## config.mk

```make
export PLATFORM = ihp-sg13g2
export DESIGN_NAME = decoder_pipe
export DESIGN_NICKNAME = d
export VERILOG_FILES = /design/src/rtl/decoder_pkg.sv /design/src/rtl/decoder_core.sv /design/src/rtl/decoder_pipe.sv
export SDC_FILE = /design/constraint.sdc
export NUM_CORES = 1
export LEC_CHECK = 0
export BUFFER_PORTS_ARGS = -buffer_cell sg13g2_buf_4
export CORE_AREA = 18 18 81 84
export CTS_CLUSTER_SIZE = 6
export DETAILED_ROUTE_END_ITERATION = 10
export DIE_AREA = 0 0 99 102
export MAX_ROUTING_LAYER = Metal4
export SKIP_CTS_REPAIR_TIMING = 1
export SLEW_MARGIN = 20
export SYNTH_ARGS = -nofsm -noshare
export SYNTH_HDL_FRONTEND = slang
export SYNTH_HIERARCHICAL = 1
export SYNTH_SLANG_ARGS = --single-unit
```

## constraint.sdc

```tcl
create_clock -name clk -period 0.8 [get_ports clk]
set_clock_uncertainty 0.05 [all_clocks]
set_input_delay 0.04 -clock clk [delete_from_list [all_inputs] [get_ports clk]]
set_output_delay 0.04 -clock clk [all_outputs]
set_load 0.05 [all_outputs]
```

## src/rtl/decoder_pkg.sv

```systemverilog
// decoder_pkg: shared types and limits for the decoder_pipe block.
//   scan_state_t - states of the optional output-sweep FSM
//   SEL_W_MIN/MAX - legal range of the select width parameter
package decoder_pkg;

  localparam int SEL_W_MIN = 1;
  localparam int SEL_W_MAX = 8;

  typedef enum logic {
    IDLE = 1'b0,
    SCAN = 1'b1
  } scan_state_t;

endpackage

```

## src/rtl/decoder_core.sv

```systemverilog
// decoder_core: combinational select decoder.
//   sel  - select value
//   en   - 0 forces every output line inactive, err low
//   word - one-hot (ACTIVE_LOW=0) or one-cold (ACTIVE_LOW=1) decoded word
//   err  - sel addresses a line that does not exist (only while en=1)
module decoder_core #(
  parameter int SEL_W      = 2,
  parameter int NUM_OUT    = 4,
  parameter int ACTIVE_LOW = 0
) (
  input  logic [SEL_W-1:0]   sel,
  input  logic               en,
  output logic [NUM_OUT-1:0] word,
  output logic               err
);

  logic [NUM_OUT-1:0] hot;

  always_comb begin
    hot = '0;
    for (int i = 0; i < NUM_OUT; i++) begin
      hot[i] = en && (sel == SEL_W'(i));
    end
  end

  // Out-of-range selects leave hot all-zero, so only err needs handling.
  assign err  = en && (32'(sel) >= 32'(NUM_OUT));
  assign word = (ACTIVE_LOW != 0) ? ~hot : hot;

endmodule

```

## src/rtl/decoder_pipe.sv

```systemverilog
// decoder_pipe: registered select decoder with valid/ready handshake.
// One output beat is held; a new beat is accepted whenever the holding
// register is empty or being drained in the same cycle.
//
// Optional feature: define DECODER_PIPE_SCAN_EN to build a sweep FSM that,
// on a scan_start pulse, walks every output line once (sel 0..NUM_OUT-1).
// Without the macro scan_start is accepted but ignored.
//
// state | meaning
// IDLE  | external beats pass through; waits for scan_start
// SCAN  | external input blocked; internal beat sel=scan_cnt offered
//
// Ports:
//   clk, rst             - clock, synchronous active-high reset
//   in_valid/in_ready    - input handshake
//   in_sel, in_en        - select value and decode enable
//   scan_start           - one-cycle sweep request
//   out_valid/out_ready  - output handshake
//   out_d, out_err       - decoded word, out-of-range flag
module decoder_pipe
  import decoder_pkg::*;
#(
  parameter int SEL_W      = 2,
  parameter int NUM_OUT    = 4,
  parameter int ACTIVE_LOW = 0
) (
  input  logic               clk,
  input  logic               rst,
  input  logic               in_valid,
  output logic               in_ready,
  input  logic [SEL_W-1:0]   in_sel,
  input  logic               in_en,
  input  logic               scan_start,
  output logic               out_valid,
  input  logic               out_ready,
  output logic [NUM_OUT-1:0] out_d,
  output logic               out_err
);

  localparam logic [NUM_OUT-1:0] INACTIVE = {NUM_OUT{ACTIVE_LOW != 0}};

  if (SEL_W < SEL_W_MIN || SEL_W > SEL_W_MAX) begin : g_bad_sel_w
    $error("decoder_pipe: SEL_W out of range");
  end
  if (NUM_OUT < 2 || NUM_OUT > (1 << SEL_W)) begin : g_bad_num_out
    $error("decoder_pipe: NUM_OUT out of range");
  end

  logic               beat_valid;
  logic               beat_ready;
  logic [SEL_W-1:0]   beat_sel;
  logic               beat_en;
  logic [NUM_OUT-1:0] dec_word;
  logic               dec_err;

  assign beat_ready = !out_valid || out_ready;

`ifdef DECODER_PIPE_SCAN_EN
  scan_state_t      state, state_nxt;
  logic [SEL_W-1:0] scan_cnt, scan_cnt_nxt;

  always_ff @(posedge clk) begin
    if (rst) begin
      state    <= IDLE;
      scan_cnt <= '0;
    end else begin
      state    <= state_nxt;
      scan_cnt <= scan_cnt_nxt;
    end
  end

  always_comb begin
    state_nxt    = state;
    scan_cnt_nxt = scan_cnt;
    beat_valid   = in_valid;
    beat_sel     = in_sel;
    beat_en      = in_en;
    in_ready     = beat_ready;
    case (state)
      IDLE: begin
        if (scan_start) begin
          state_nxt    = SCAN;
          scan_cnt_nxt = '0;
        end
      end
      SCAN: begin
        in_ready   = 1'b0;
        beat_valid = 1'b1;
        beat_sel   = scan_cnt;
        beat_en    = 1'b1;
        if (beat_ready) begin
          if (scan_cnt == SEL_W'(NUM_OUT - 1)) begin
            state_nxt    = IDLE;
            scan_cnt_nxt = '0;
          end else begin
            scan_cnt_nxt = scan_cnt + 1'b1;
          end
        end
      end
      default: state_nxt = IDLE;
    endcase
  end
`else
  logic unused_scan_start;
  assign unused_scan_start = scan_start;
  assign beat_valid = in_valid;
  assign beat_sel   = in_sel;
  assign beat_en    = in_en;
  assign in_ready   = beat_ready;
`endif

  decoder_core #(
    .SEL_W      (SEL_W),
    .NUM_OUT    (NUM_OUT),
    .ACTIVE_LOW (ACTIVE_LOW)
  ) u_core (
    .sel  (beat_sel),
    .en   (beat_en),
    .word (dec_word),
    .err  (dec_err)
  );

  // On a drain with nothing new the word returns to the inactive level,
  // so out_d never shows a stale selection while out_valid is low.
  always_ff @(posedge clk) begin
    if (rst) begin
      out_valid <= 1'b0;
      out_d     <= INACTIVE;
      out_err   <= 1'b0;
    end else if (beat_valid && beat_ready) begin
      out_valid <= 1'b1;
      out_d     <= dec_word;
      out_err   <= dec_err;
    end else if (out_ready) begin
      out_valid <= 1'b0;
      out_d     <= INACTIVE;
      out_err   <= 1'b0;
    end
  end

endmodule
```

Word level (Yosys, flattened, before mapping)

Index checks and enable logic that the tools add are counted.

Bits in registers: 5
Bits of input ports: 8
Output and inout port bits: 7
Word-level logic and storage cells: 18

Equal/unequal tests: 3
Muxes and demuxes: 4
Reductions and logical operators: 9

Operator list:

| kind                 | number |
|---|---|
| $mux W4              | 2 |
| $logic_and A1 B1 Y1  | 5 |
| $eq A2 B2 Y1 const B | 2 |
| $eq A2 B1 Y1 const B | 1 |
| $logic_not A2 Y1     | 1 |
| $mux W1              | 2 |
| $reduce_bool A2 Y1   | 1 |
| $logic_not A1 Y1     | 1 |
| $logic_or A1 B1 Y1   | 1 |

Longest topological paths before layout

Gate-level depths: netlist of run 1.

Word-level depth: 4
Gate-level depth with buffers: 4
Mapped depth without buffers: 4

Modules after synthesis

Netlist of run 1, hierarchy kept.

Modules (own cells, without submodules):

| module       | times used | cells each | area an instance (µm²) |
|---|---|---|---|
| decoder_pipe | 1          | 28         | 486.3 |
| decoder_core | 1          | 8          | 76.2 |

Worst setup path before layout of run 1

OpenSTA, ideal clock, no wires.

Path kind: register to register
Start: register out_valid
End: register out_d[0]
Library setup time: 0.129 ns
Arrival time: 0.907 ns
Setup slack: -0.287 ns
Stages on the path, launching flop included: 4
Buffers on the path: 0
Period minus slack after synthesis: 1.087 ns
Path through: dfrbpq_1 nand2b_1 nand4_1 o21ai_1

Longest elaborated chain between the ends: 4
Elaborated cells on any way between the ends: 5
Classes of those cells: 1 x mux; 4 x reduce/logical

Ends and longest elaborated chain:

| element                                              | RTL line            | RTL |
|---|---|---|
| start, declared                                      | decoder_pipe.sv:34  | `output logic out_valid,` |
| start signal, assigned                               | decoder_pipe.sv:127 | `out_valid <= 1'b0;` |
| start signal, assigned                               | decoder_pipe.sv:131 | `out_valid <= 1'b1;` |
| start signal, assigned                               | decoder_pipe.sv:135 | `out_valid <= 1'b0;` |
| $logic_not A1 Y1 (*)                                 | decoder_pipe.sv:56  | `assign beat_ready = !out_valid \|\| out_ready;` |
| $logic_or A1 B1 Y1 (*)                               | decoder_pipe.sv:56  |  |
| via in_ready                                         | decoder_pipe.sv:30  | `output logic in_ready,` |
| $logic_and A1 B1 Y1 (*)                              | decoder_pipe.sv:130 | `end else if (beat_valid && beat_ready) begin` |
| $mux W4 / $reduce_bool A2 Y1 (equally long branches) | --                  |  |
| end signal, assigned                                 | decoder_pipe.sv:132 | `out_d <= dec_word;` |
| end, declared                                        | decoder_pipe.sv:36  | `output logic [NUM_OUT-1:0] out_d,` |

The timed path passes the listed nets; every way through them passes the cells marked *.
A chain may end at the register's enable or synchronous reset.

Final worst setup path of run 1

Start: register out_valid
End: output port in_ready

Longest elaborated chain between the ends: 2

Ends and longest elaborated chain:

| element            | RTL line |
|---|---|
| $logic_not A1 Y1   | decoder_pipe.sv:56 |
| $logic_or A1 B1 Y1 | decoder_pipe.sv:56 |
| end, declared      | decoder_pipe.sv:30 |

No other way between the ends.

==> flow_summary.toml, run 1 <==
[timing]
setup_viol = 0
tns_ns = 0
finalCritPeriodShare_pct = 95.01
fmax_mhz = 1316
grt_setup_unrepaired = "no"
tightest_slew_ns = 0.2574
slew_viol_final = 0
hold_violations = 0
final.setup.worst_slack_ns = 0.03991
fin_crit_ns = 0.7601
relSlewSlack_pct = 89.74
drv_fanout = 0

[finish]
layout-drive-gt1-share_pct = 33.90
layout_common_cells = "buf_4 (13), o21ai_1 (6), nand2_1 (6), tiehi (6)"
multiInputGateArea_um2 = 225.0
nFillCells = 301
seq_area_um2 = 295.7
fin_cells = 59
finalNetCount = 68
post-route-cell-area_um2 = 840.1
areaGrowthSynthToFinish_pct = 49.35
num_antenna_cells = 0
final_common_cell = "buf_4"

[route]
dr.pass1.iters = 4
ant_nets = 0
avgRoutedWirePerCell_um = 19.78
drc = 0
routed_wl_um = 1167
num_vias = 281
metal4WireLength_um = 0
drtIter0Drc = 8
routed-wl-metal3_um = 528
wl_metal2_um = 638
via_per_inst = 4.763

[placed_design]
gp_congestion = 0.5973
placedInstanceArea_um2 = 789.3
dp_hpwl_um = 1019
dp_slack_ns = 0.08588
port-buffer-count = 13
dp.cells = 54

[power]
peakVddDrop_mv = 0.6751
p_total_uw = 663.2
powerDensity_nw_per_um2 = 789.4
leakagePower_nw = 200.0

[die]
coreArea_um2 = 4010
fp.dieH_um = 102
core.rowCount = 17
io_pins = 15
nWellTaps = 0
fp.dieW_um = 99
die_area_um2 = 10100
start_util_pct = 14.03

[clock_tree]
clk_pin_slew_ns = 0.04
cts_tree = "done"
cts_buffers = 3
insertion_delay_ns = 0.14
ctsRootBufferMaster = "buf_2"
cts.htree.levels = 1
clock_path_buffers = 2
numClockSinks = 6

[critical_path]
worstPathRequired_ns = 0.71
path_class = "reg -> out"
cp-start-kind = "flip-flop"
cp-end-kind = "primary output"
worstRegToRegCells = 2
cp_max_fo = 7
worst_ep_arrival_time_ns = 0.67

[logic_synthesis]
synth_seq_cells = 6
synth_area_leaders = "dfrbpq_1 (52%), nand4_1 (9.7%), o21ai_1 (9.7%)"
ys_seq_area_share_pct = 52.26
synth_top_area_share_pct = 52.26
synth_cell_types = 15
synth.avg_cell_area_um2 = 15.62
yosysWarnings = 4
yosysTopAreaCell = "dfrbpq_1"
synth_area_um2 = 562.5
netlist_instances = 36

[worst_hold_path]
hp-class = "in -> reg"
hold_path_depth = 3

[global_route]
track_usage_pct = 2.592
grt-ovfl-total = 0
grt_pass1_wl_um = 1915
grt_start_max_net_pins = 8
antenna_found_initial = 0
grt_pass1_vias = 316

[job]
cap_violations = 0

[run_status]
status = "finished, final reports clean"
[worst paths after layout]
path | start | endpoint | slack, ns
setup reg to reg | out_valid | out_d[0] | 0.09
hold reg to reg | out_d[2] | out_d[2] | 0.25
hold / removal | in_valid | out_valid | 0.03
setup / recovery | out_valid | in_ready | 0.04
[final cells by class]
type / instances / share of cell area, %
timing repair buffer: 15 / 25.27
multi-input combinational: 24 / 26.78
inverter: 3 / 2.592
sequential: 6 / 35.21
clock buffer: 4 / 4.104
tie: 7 / 6.048
[cells in the mapped netlist]
| master | count |
|---|---|
| buf_1 | 1 |
| tiehi | 1 |
| nand2_1 | 6 |
| nor2_1 | 1 |
| nor2b_2 | 2 |
| and2_1 | 1 |
| o21ai_1 | 6 |
| inv_4 | 1 |
| a21oi_1 | 1 |
| nand4_1 | 5 |
| and3_1 | 1 |
| tielo | 1 |
| dfrbpq_1 | 6 |
| inv_1 | 2 |
| nand2b_1 | 1 |
[logic make-up (layout without fill, tap and decap cells)]
kind of cell	count (synthesis)	count (layout)	share of synthesized area, %
AND/OR/NAND/NOR	17	17	28.71
buffers and inverters	4	22	5.161
other	2	7	2.581
AO/OA/AOI/OAI	7	7	11.29
flip-flops	6	6	52.26
[report_power, final]
group	switching, mW	internal, mW
Clock	0.0665	0.0875
Sequential	0.00352	0.417
Combinational	0.0494	0.0388
Total	0.119	0.544
[metal layers]
layer / GRT usage, % / part of all wire (%)
Metal3: 3.010 / 45
Metal4: 0 / 0
Metal5: - / 0
Metal2: 4.654 / 55
[flip-flops by register name, summed over array words and instances (netlist names)]
signal and flops:
out_d 4, out_err 1, out_valid 1
[through the flow]
stage                     util (%)  hold slack (ns)
after CTS                    20.54         -0.03159
after floorplan                  -          0.04268
final                        20.95          0.02798
after detailed placement     19.68           0.1215
after global placement       19.68           0.1200
after global routing         20.95          0.02697
[critical path: stages (launching register included)]
cell	delay (ns)
dfrbpq_2	0.20
nand2b_1	0.17
buf_4	0.16
No activity file was read; power rests on OpenSTA's default activity.
==> run 2: changes to the inputs <==
--- a/config.mk
+++ b/config.mk
@@ -5,6 +5,7 @@
 export SDC_FILE = /design/constraint.sdc
 export NUM_CORES = 1
 export LEC_CHECK = 0
+export ABC_AREA = 1
 export BUFFER_PORTS_ARGS = -buffer_cell sg13g2_buf_4
 export CORE_AREA = 18 18 81 84
 export CTS_CLUSTER_SIZE = 6
==> run 2 against run 1 <==
Compared with the run above:
- sequential cell count is the same
- highest routed layer is now Metal4
- via count shrank 5.0%
- combinational power grew 0.9%
- setup slack gained 0.070 ns
- worst hold slack gained 0.012 ns
- first-iteration DRC count grew to 2.6 times the previous value
==> flow_summary.toml, run 2 <==
[die]
start_util_pct = 14.48
coreArea_um2 = 4010
io_pins = 15
fp.dieW_um = 99
core.rowCount = 17
fp.dieH_um = 102
die_area_um2 = 10100
nWellTaps = 0

[logic_synthesis]
synth_seq_cells = 6
synth_top_area_share_pct = 50.63
synth_common_cells = "a21oi_1 (6), dfrbpq_1 (6), nand2_1 (5), nand3_1 (5), nand2_2 (3)"
synth_flop_cell = "dfrbpq_1"
ys_seq_area_share_pct = 50.63
synth_cell_types = 16
synth_area_leaders = "dfrbpq_1 (51%), a21oi_1 (9.4%), nand3_1 (7.8%)"
yosysTopAreaCell = "dfrbpq_1"
synth_area_um2 = 580.6
yosysWarnings = 4
synth.avg_cell_area_um2 = 15.28
netlist_instances = 38

[clock_tree]
insertion_delay_ns = 0.14
ctsRootBufferMaster = "buf_2"
numClockSinks = 6
clk_pin_slew_ns = 0.04
cts_buffers = 3
cts_tree = "done"
cts.htree.levels = 1
clock_path_buffers = 2

[route]
ant_nets = 0
num_vias = 267
dr.pass1.iters = 4
avgRoutedWirePerCell_um = 19.05
drc = 0
routed_wl_um = 1143
via_per_inst = 4.450
drtIter0Drc = 21

[timing]
tightest_slew_ns = 0.1159
slew_viol_final = 0
hold_violations = 0
fin_crit_ns = 0.6900
setup_viol = 0
fmax_mhz = 1449
finalCritPeriodShare_pct = 86.25
drv_fanout = 0
final.setup.worst_slack_ns = 0.1100
relSlewSlack_pct = 95.38
grt_setup_unrepaired = "no"

[critical_path]
path_class = "reg -> out"
crit_slowest_cell = "dfrbpq_2"
r2r-end = "out_d[3]"
r2r_slack_ns = 0.14
crit_chain = "nand2_2 -> buf_4"
worst_ep_arrival_time_ns = 0.60
cp-end-kind = "primary output"
r2r-start = "out_valid"
cp_max_fo = 7
cpPeakStageDelay_ns = 0.21
worstPathRequired_ns = 0.71
cp-start-kind = "flip-flop"
worstRegToRegCells = 4

[placed_design]
dp_slack_ns = 0.1450
port-buffer-count = 13
placedInstanceArea_um2 = 800.2
gp_congestion = 0.6051
dp_hpwl_um = 957.2

[global_route]
grt_pass1_vias = 328
antenna_found_initial = 0
grt_pass1_wl_um = 1922
grt-ovfl-total = 0
grt_start_max_net_pins = 8
track_usage_pct = 2.592

[power]
powerDensity_nw_per_um2 = 785.3
intPower_uw = 543.2
power_frac_comb_pct = 13.3
switching_share_pct = 18.68
peakVddDrop_mv = 2.039
clkPwrFrac_pct = 23.6
leakagePower_nw = 199.7
switchingPower_uw = 124.8
power_frac_seq_pct = 63.1

[worst_hold_path]
worstHoldStart = "in_valid"
hold_path_depth = 3
hp-class = "in -> reg"
holdPathEnd = "out_valid"

[finish]
layout-drive-gt1-share_pct = 43.33
reg_top3 = "out_d x4, out_err x1, out_valid x1"
largest_register_ffs = 4
post-route-cell-area_um2 = 851.0
largest_register = "out_d"
nFillCells = 294
seq_area_um2 = 295.7
num_antenna_cells = 0
final_common_cell = "buf_4"
areaGrowthSynthToFinish_pct = 46.56
finalNetCount = 69
layout_common_cells = "buf_4 (13), a21oi_1 (6), tiehi (6)"
multiInputGateArea_um2 = 228.6

[job]
cap_violations = 0

[run_status]
status = "finished, final reports clean"
## run 2: layout make-up
| cell class | instances | area share, % |
|---|---|---|
| Sequential cell | 6 | 34.75 |
| Multi-Input combinational cell | 24 | 26.87 |
| Tie cell | 7 | 5.970 |
| Timing Repair Buffer | 14 | 24.09 |
| Inverter | 5 | 4.264 |
| Clock buffer | 4 | 4.051 |
## run 2: worst max path at each step
| stage | from | end | slack [ns] | cells past startpoint |
|---|---|---|---|---|
| 2_1_floorplan | out_valid | out_d[0] | -0.008 | 3 |
| 3_3_place_gp | out_valid | out_d[2] | 0.16 | 4 |
| 3_5_place_dp | out_valid | out_d[0] | 0.14 | 4 |
| 4_1_cts | out_valid | in_ready | 0.10 | 2 |
| 5_1_grt | out_valid | out_d[0] | 0.07 | 4 |
| 6_report | out_valid | in_ready | 0.11 | 2 |
## run 2: stage by stage
stage	utilization, %	power (mW)	setup TNS (ns)	cells	hold slack [ns]
6_report	21.22	0.6682	0	60	0.03963
4_1_cts	20.81	0.6713	0	59	-0.01615
3_3_place_gp	19.95	0.5110	0	55	0.1404
3_5_place_dp	19.95	0.5126	0	55	0.1450
5_1_grt	21.22	0.6955	0	60	0.04243
2_1_floorplan	-	0.4698	-0.03345	43	0.04268
## run 2: cell families after synthesis
group	Yosys count	synth area share, %
buffers and inverters	6	7.500
other	2	2.500
flip-flops	6	50.63
AND/OR/NAND/NOR	17	27.50
AO/OA/AOI/OAI	7	11.88
## run 2: power groups by stage
stage	clock network, mW	registers (mW)	logic (mW)
2_1_floorplan	0	0.441	0.0289
3_3_place_gp	0	0.426	0.0848
3_5_place_dp	0	0.426	0.0863
4_1_cts	0.164	0.421	0.0864
5_1_grt	0.176	0.422	0.0978
6_report	0.158	0.421	0.0890
## run 2: worst max-delay path, delay by kind of cell (launching register included)
family                 cells  cell delay [ns]
DFF                        1             0.21
buffers and inverters      1             0.14
and+or+nand+nor            1             0.11
## run 2: metal layers
layer	track usage (%)	routed length, µm	vias up	part of all wire [%]
Metal2	4.654	598	104	52
Metal1	-	-	161	-
Metal4	0	2	0	0.17
Metal5	-	0	-	0
Metal3	3.010	542	2	47
==> run 3: changes to the inputs <==
--- a/config.mk
+++ b/config.mk
@@ -8,6 +8,7 @@
 export ABC_AREA = 1
 export BUFFER_PORTS_ARGS = -buffer_cell sg13g2_buf_4
 export CORE_AREA = 18 18 81 84
+export CTS_BUF_LIST = sg13g2_buf_4 sg13g2_buf_8 sg13g2_buf_16
 export CTS_CLUSTER_SIZE = 6
 export DETAILED_ROUTE_END_ITERATION = 10
 export DIE_AREA = 0 0 99 102
==> run 3 against run 2 <==
Compared with the run above:
- sequential cell count unchanged
- worst hold slack worse by 0.016 ns
- combinational power about the same
- fmax down 1.8%
- total power up 9.5%
- non-clock buffer count unchanged
- die area unchanged
- setup slack worse by 0.013 ns
- global-route usage up 0.058 points
- critical path type unchanged
==> flow_summary.toml, run 3 (synthesized netlist as in run 2, its figures left out) <==
[route]
ant_nets = 0
routed-wl-metal3_um = 543
routed_wl_um = 1161
via_per_inst = 4.467
drc = 0
dr.pass1.iters = 4
wl_metal2_um = 615
drtIter0Drc = 23
metal4WireLength_um = 2
avgRoutedWirePerCell_um = 19.35
num_vias = 268

[finish]
finalNetCount = 69
final_common_cell = "buf_4"
largest_register = "out_d"
num_antenna_cells = 0
layout-drive-gt1-share_pct = 43.33
nFillCells = 292
largest_register_ffs = 4
layout_common_cells = "buf_4 (16), a21oi_1 (6), tiehi (6)"
reg_top3 = "out_d x4, out_err x1, out_valid x1"
areaGrowthSynthToFinish_pct = 49.06

[power]
p_total_uw = 731.6
powerDensity_nw_per_um2 = 845.3
leakagePower_nw = 199.3
peakVddDrop_mv = 4.337

[critical_path]
cpPeakStageDelay_ns = 0.21
worstPathRequired_ns = 0.71
critical_path.top_delay_family = "flip-flops"
path_class = "reg -> out"
crit_slowest_cell = "dfrbpq_2"
crit_chain = "nand2_2 -> buf_4"
worst_ep_arrival_time_ns = 0.61
cp-start-kind = "flip-flop"
cp_max_fo = 7
cp-end-kind = "primary output"
critPathBufInv = 1

[placed_design]
gp_congestion = 0.6051
dp_hpwl_um = 957.2
dp_slack_ns = 0.1450
port-buffer-count = 13

[die]
io_pins = 15
die_area_um2 = 10100
core.rowCount = 17
nWellTaps = 0
fp.dieH_um = 102
fp.dieW_um = 99
coreArea_um2 = 4010
start_util_pct = 14.48

[clock_tree]
numClockSinks = 6
insertion_delay_ns = 0.16
ctsRootBufferMaster = "buf_4"
clock_path_buffers = 2
clk_pin_slew_ns = 0.03
cts_buffers = 3
cts_tree = "done"
cts.htree.levels = 1

[timing]
hold_violations = 0
final.setup.worst_slack_ns = 0.09717
fmax_mhz = 1423
fin_crit_ns = 0.7028
finalCritPeriodShare_pct = 87.85
setup_viol = 0
relSlewSlack_pct = 95.40
grt_setup_unrepaired = "no"
slew_viol_final = 0
tightest_slew_ns = 0.1154
tns_ns = 0
drv_fanout = 0

[global_route]
grt_pass1_vias = 324
grt_pass1_wl_um = 1936
track_usage_pct = 2.649
grt-ovfl-total = 0
antenna_found_initial = 0
grt_start_max_net_pins = 8

[job]
cap_violations = 0

[worst_hold_path]
hp-class = "in -> reg"

[run_status]
status = "finished, final reports clean"
[run 3: cell types whose count changed in the layout (fill, tap and decap cells not counted)]
cell,before,now
buf_2,3,0
buf_4,13,16
buf_1,1,0
inv_1,2,3
[run 3: path summary, 6_finish.rpt]
path                     to  slack [ns]  startpoint  depth (start not counted)
hold / removal    out_valid        0.02    in_valid                          3
hold reg to reg     out_err        0.25     out_err                          2
setup reg to reg   out_d[0]        0.15   out_valid                          4
setup / recovery   in_ready         0.1   out_valid                          2
[run 3: power by group]
group | switching [mW] | internal, mW
Sequential | 0.00455 | 0.418
Combinational | 0.0503 | 0.0387
Clock | 0.0796 | 0.140
Total | 0.134 | 0.597
[run 3: layout make-up]
type                            instances  area (µm²)  share of cell area, %
Inverter                                5       36.29                  4.193
Sequential cell                         6       295.7                  34.17
Clock buffer                            3       43.55                  5.031
Tie cell                                7       50.80                  5.870
Multi-Input combinational cell         24       228.6                  26.42
Clock inverter                          1       5.443                 0.6289
Timing Repair Buffer                   14       205.0                  23.69
[run 3: per-stage QoR]
stage,utilization (%),area (µm²),hold WS (ns),instances
floorplan,-,618.7,0.04268,43
global placement,19.95,800.2,0.1404,55
detailed placement,19.95,800.2,0.1450,55
finish,21.58,865.5,0.02398,60
global route,21.58,865.5,0.03317,60
CTS,21.18,849.1,-0.02825,59
[run 3: worst min-delay path, delay by kind of cell]
family	cells	cell delay [ns]
buffers and inverters	2	0.11
AO/OA/AOI/OAI	1	0.05
[run 3: routing by layer]
layer | vias to the layer above | GRT usage, % | share of wire [%]
Metal1 | 161 | - | -
Metal2 | 105 | 4.984 | 53
Metal3 | 2 | 2.899 | 47
Metal4 | 0 | 0 | 0.17
Metal5 | - | - | 0
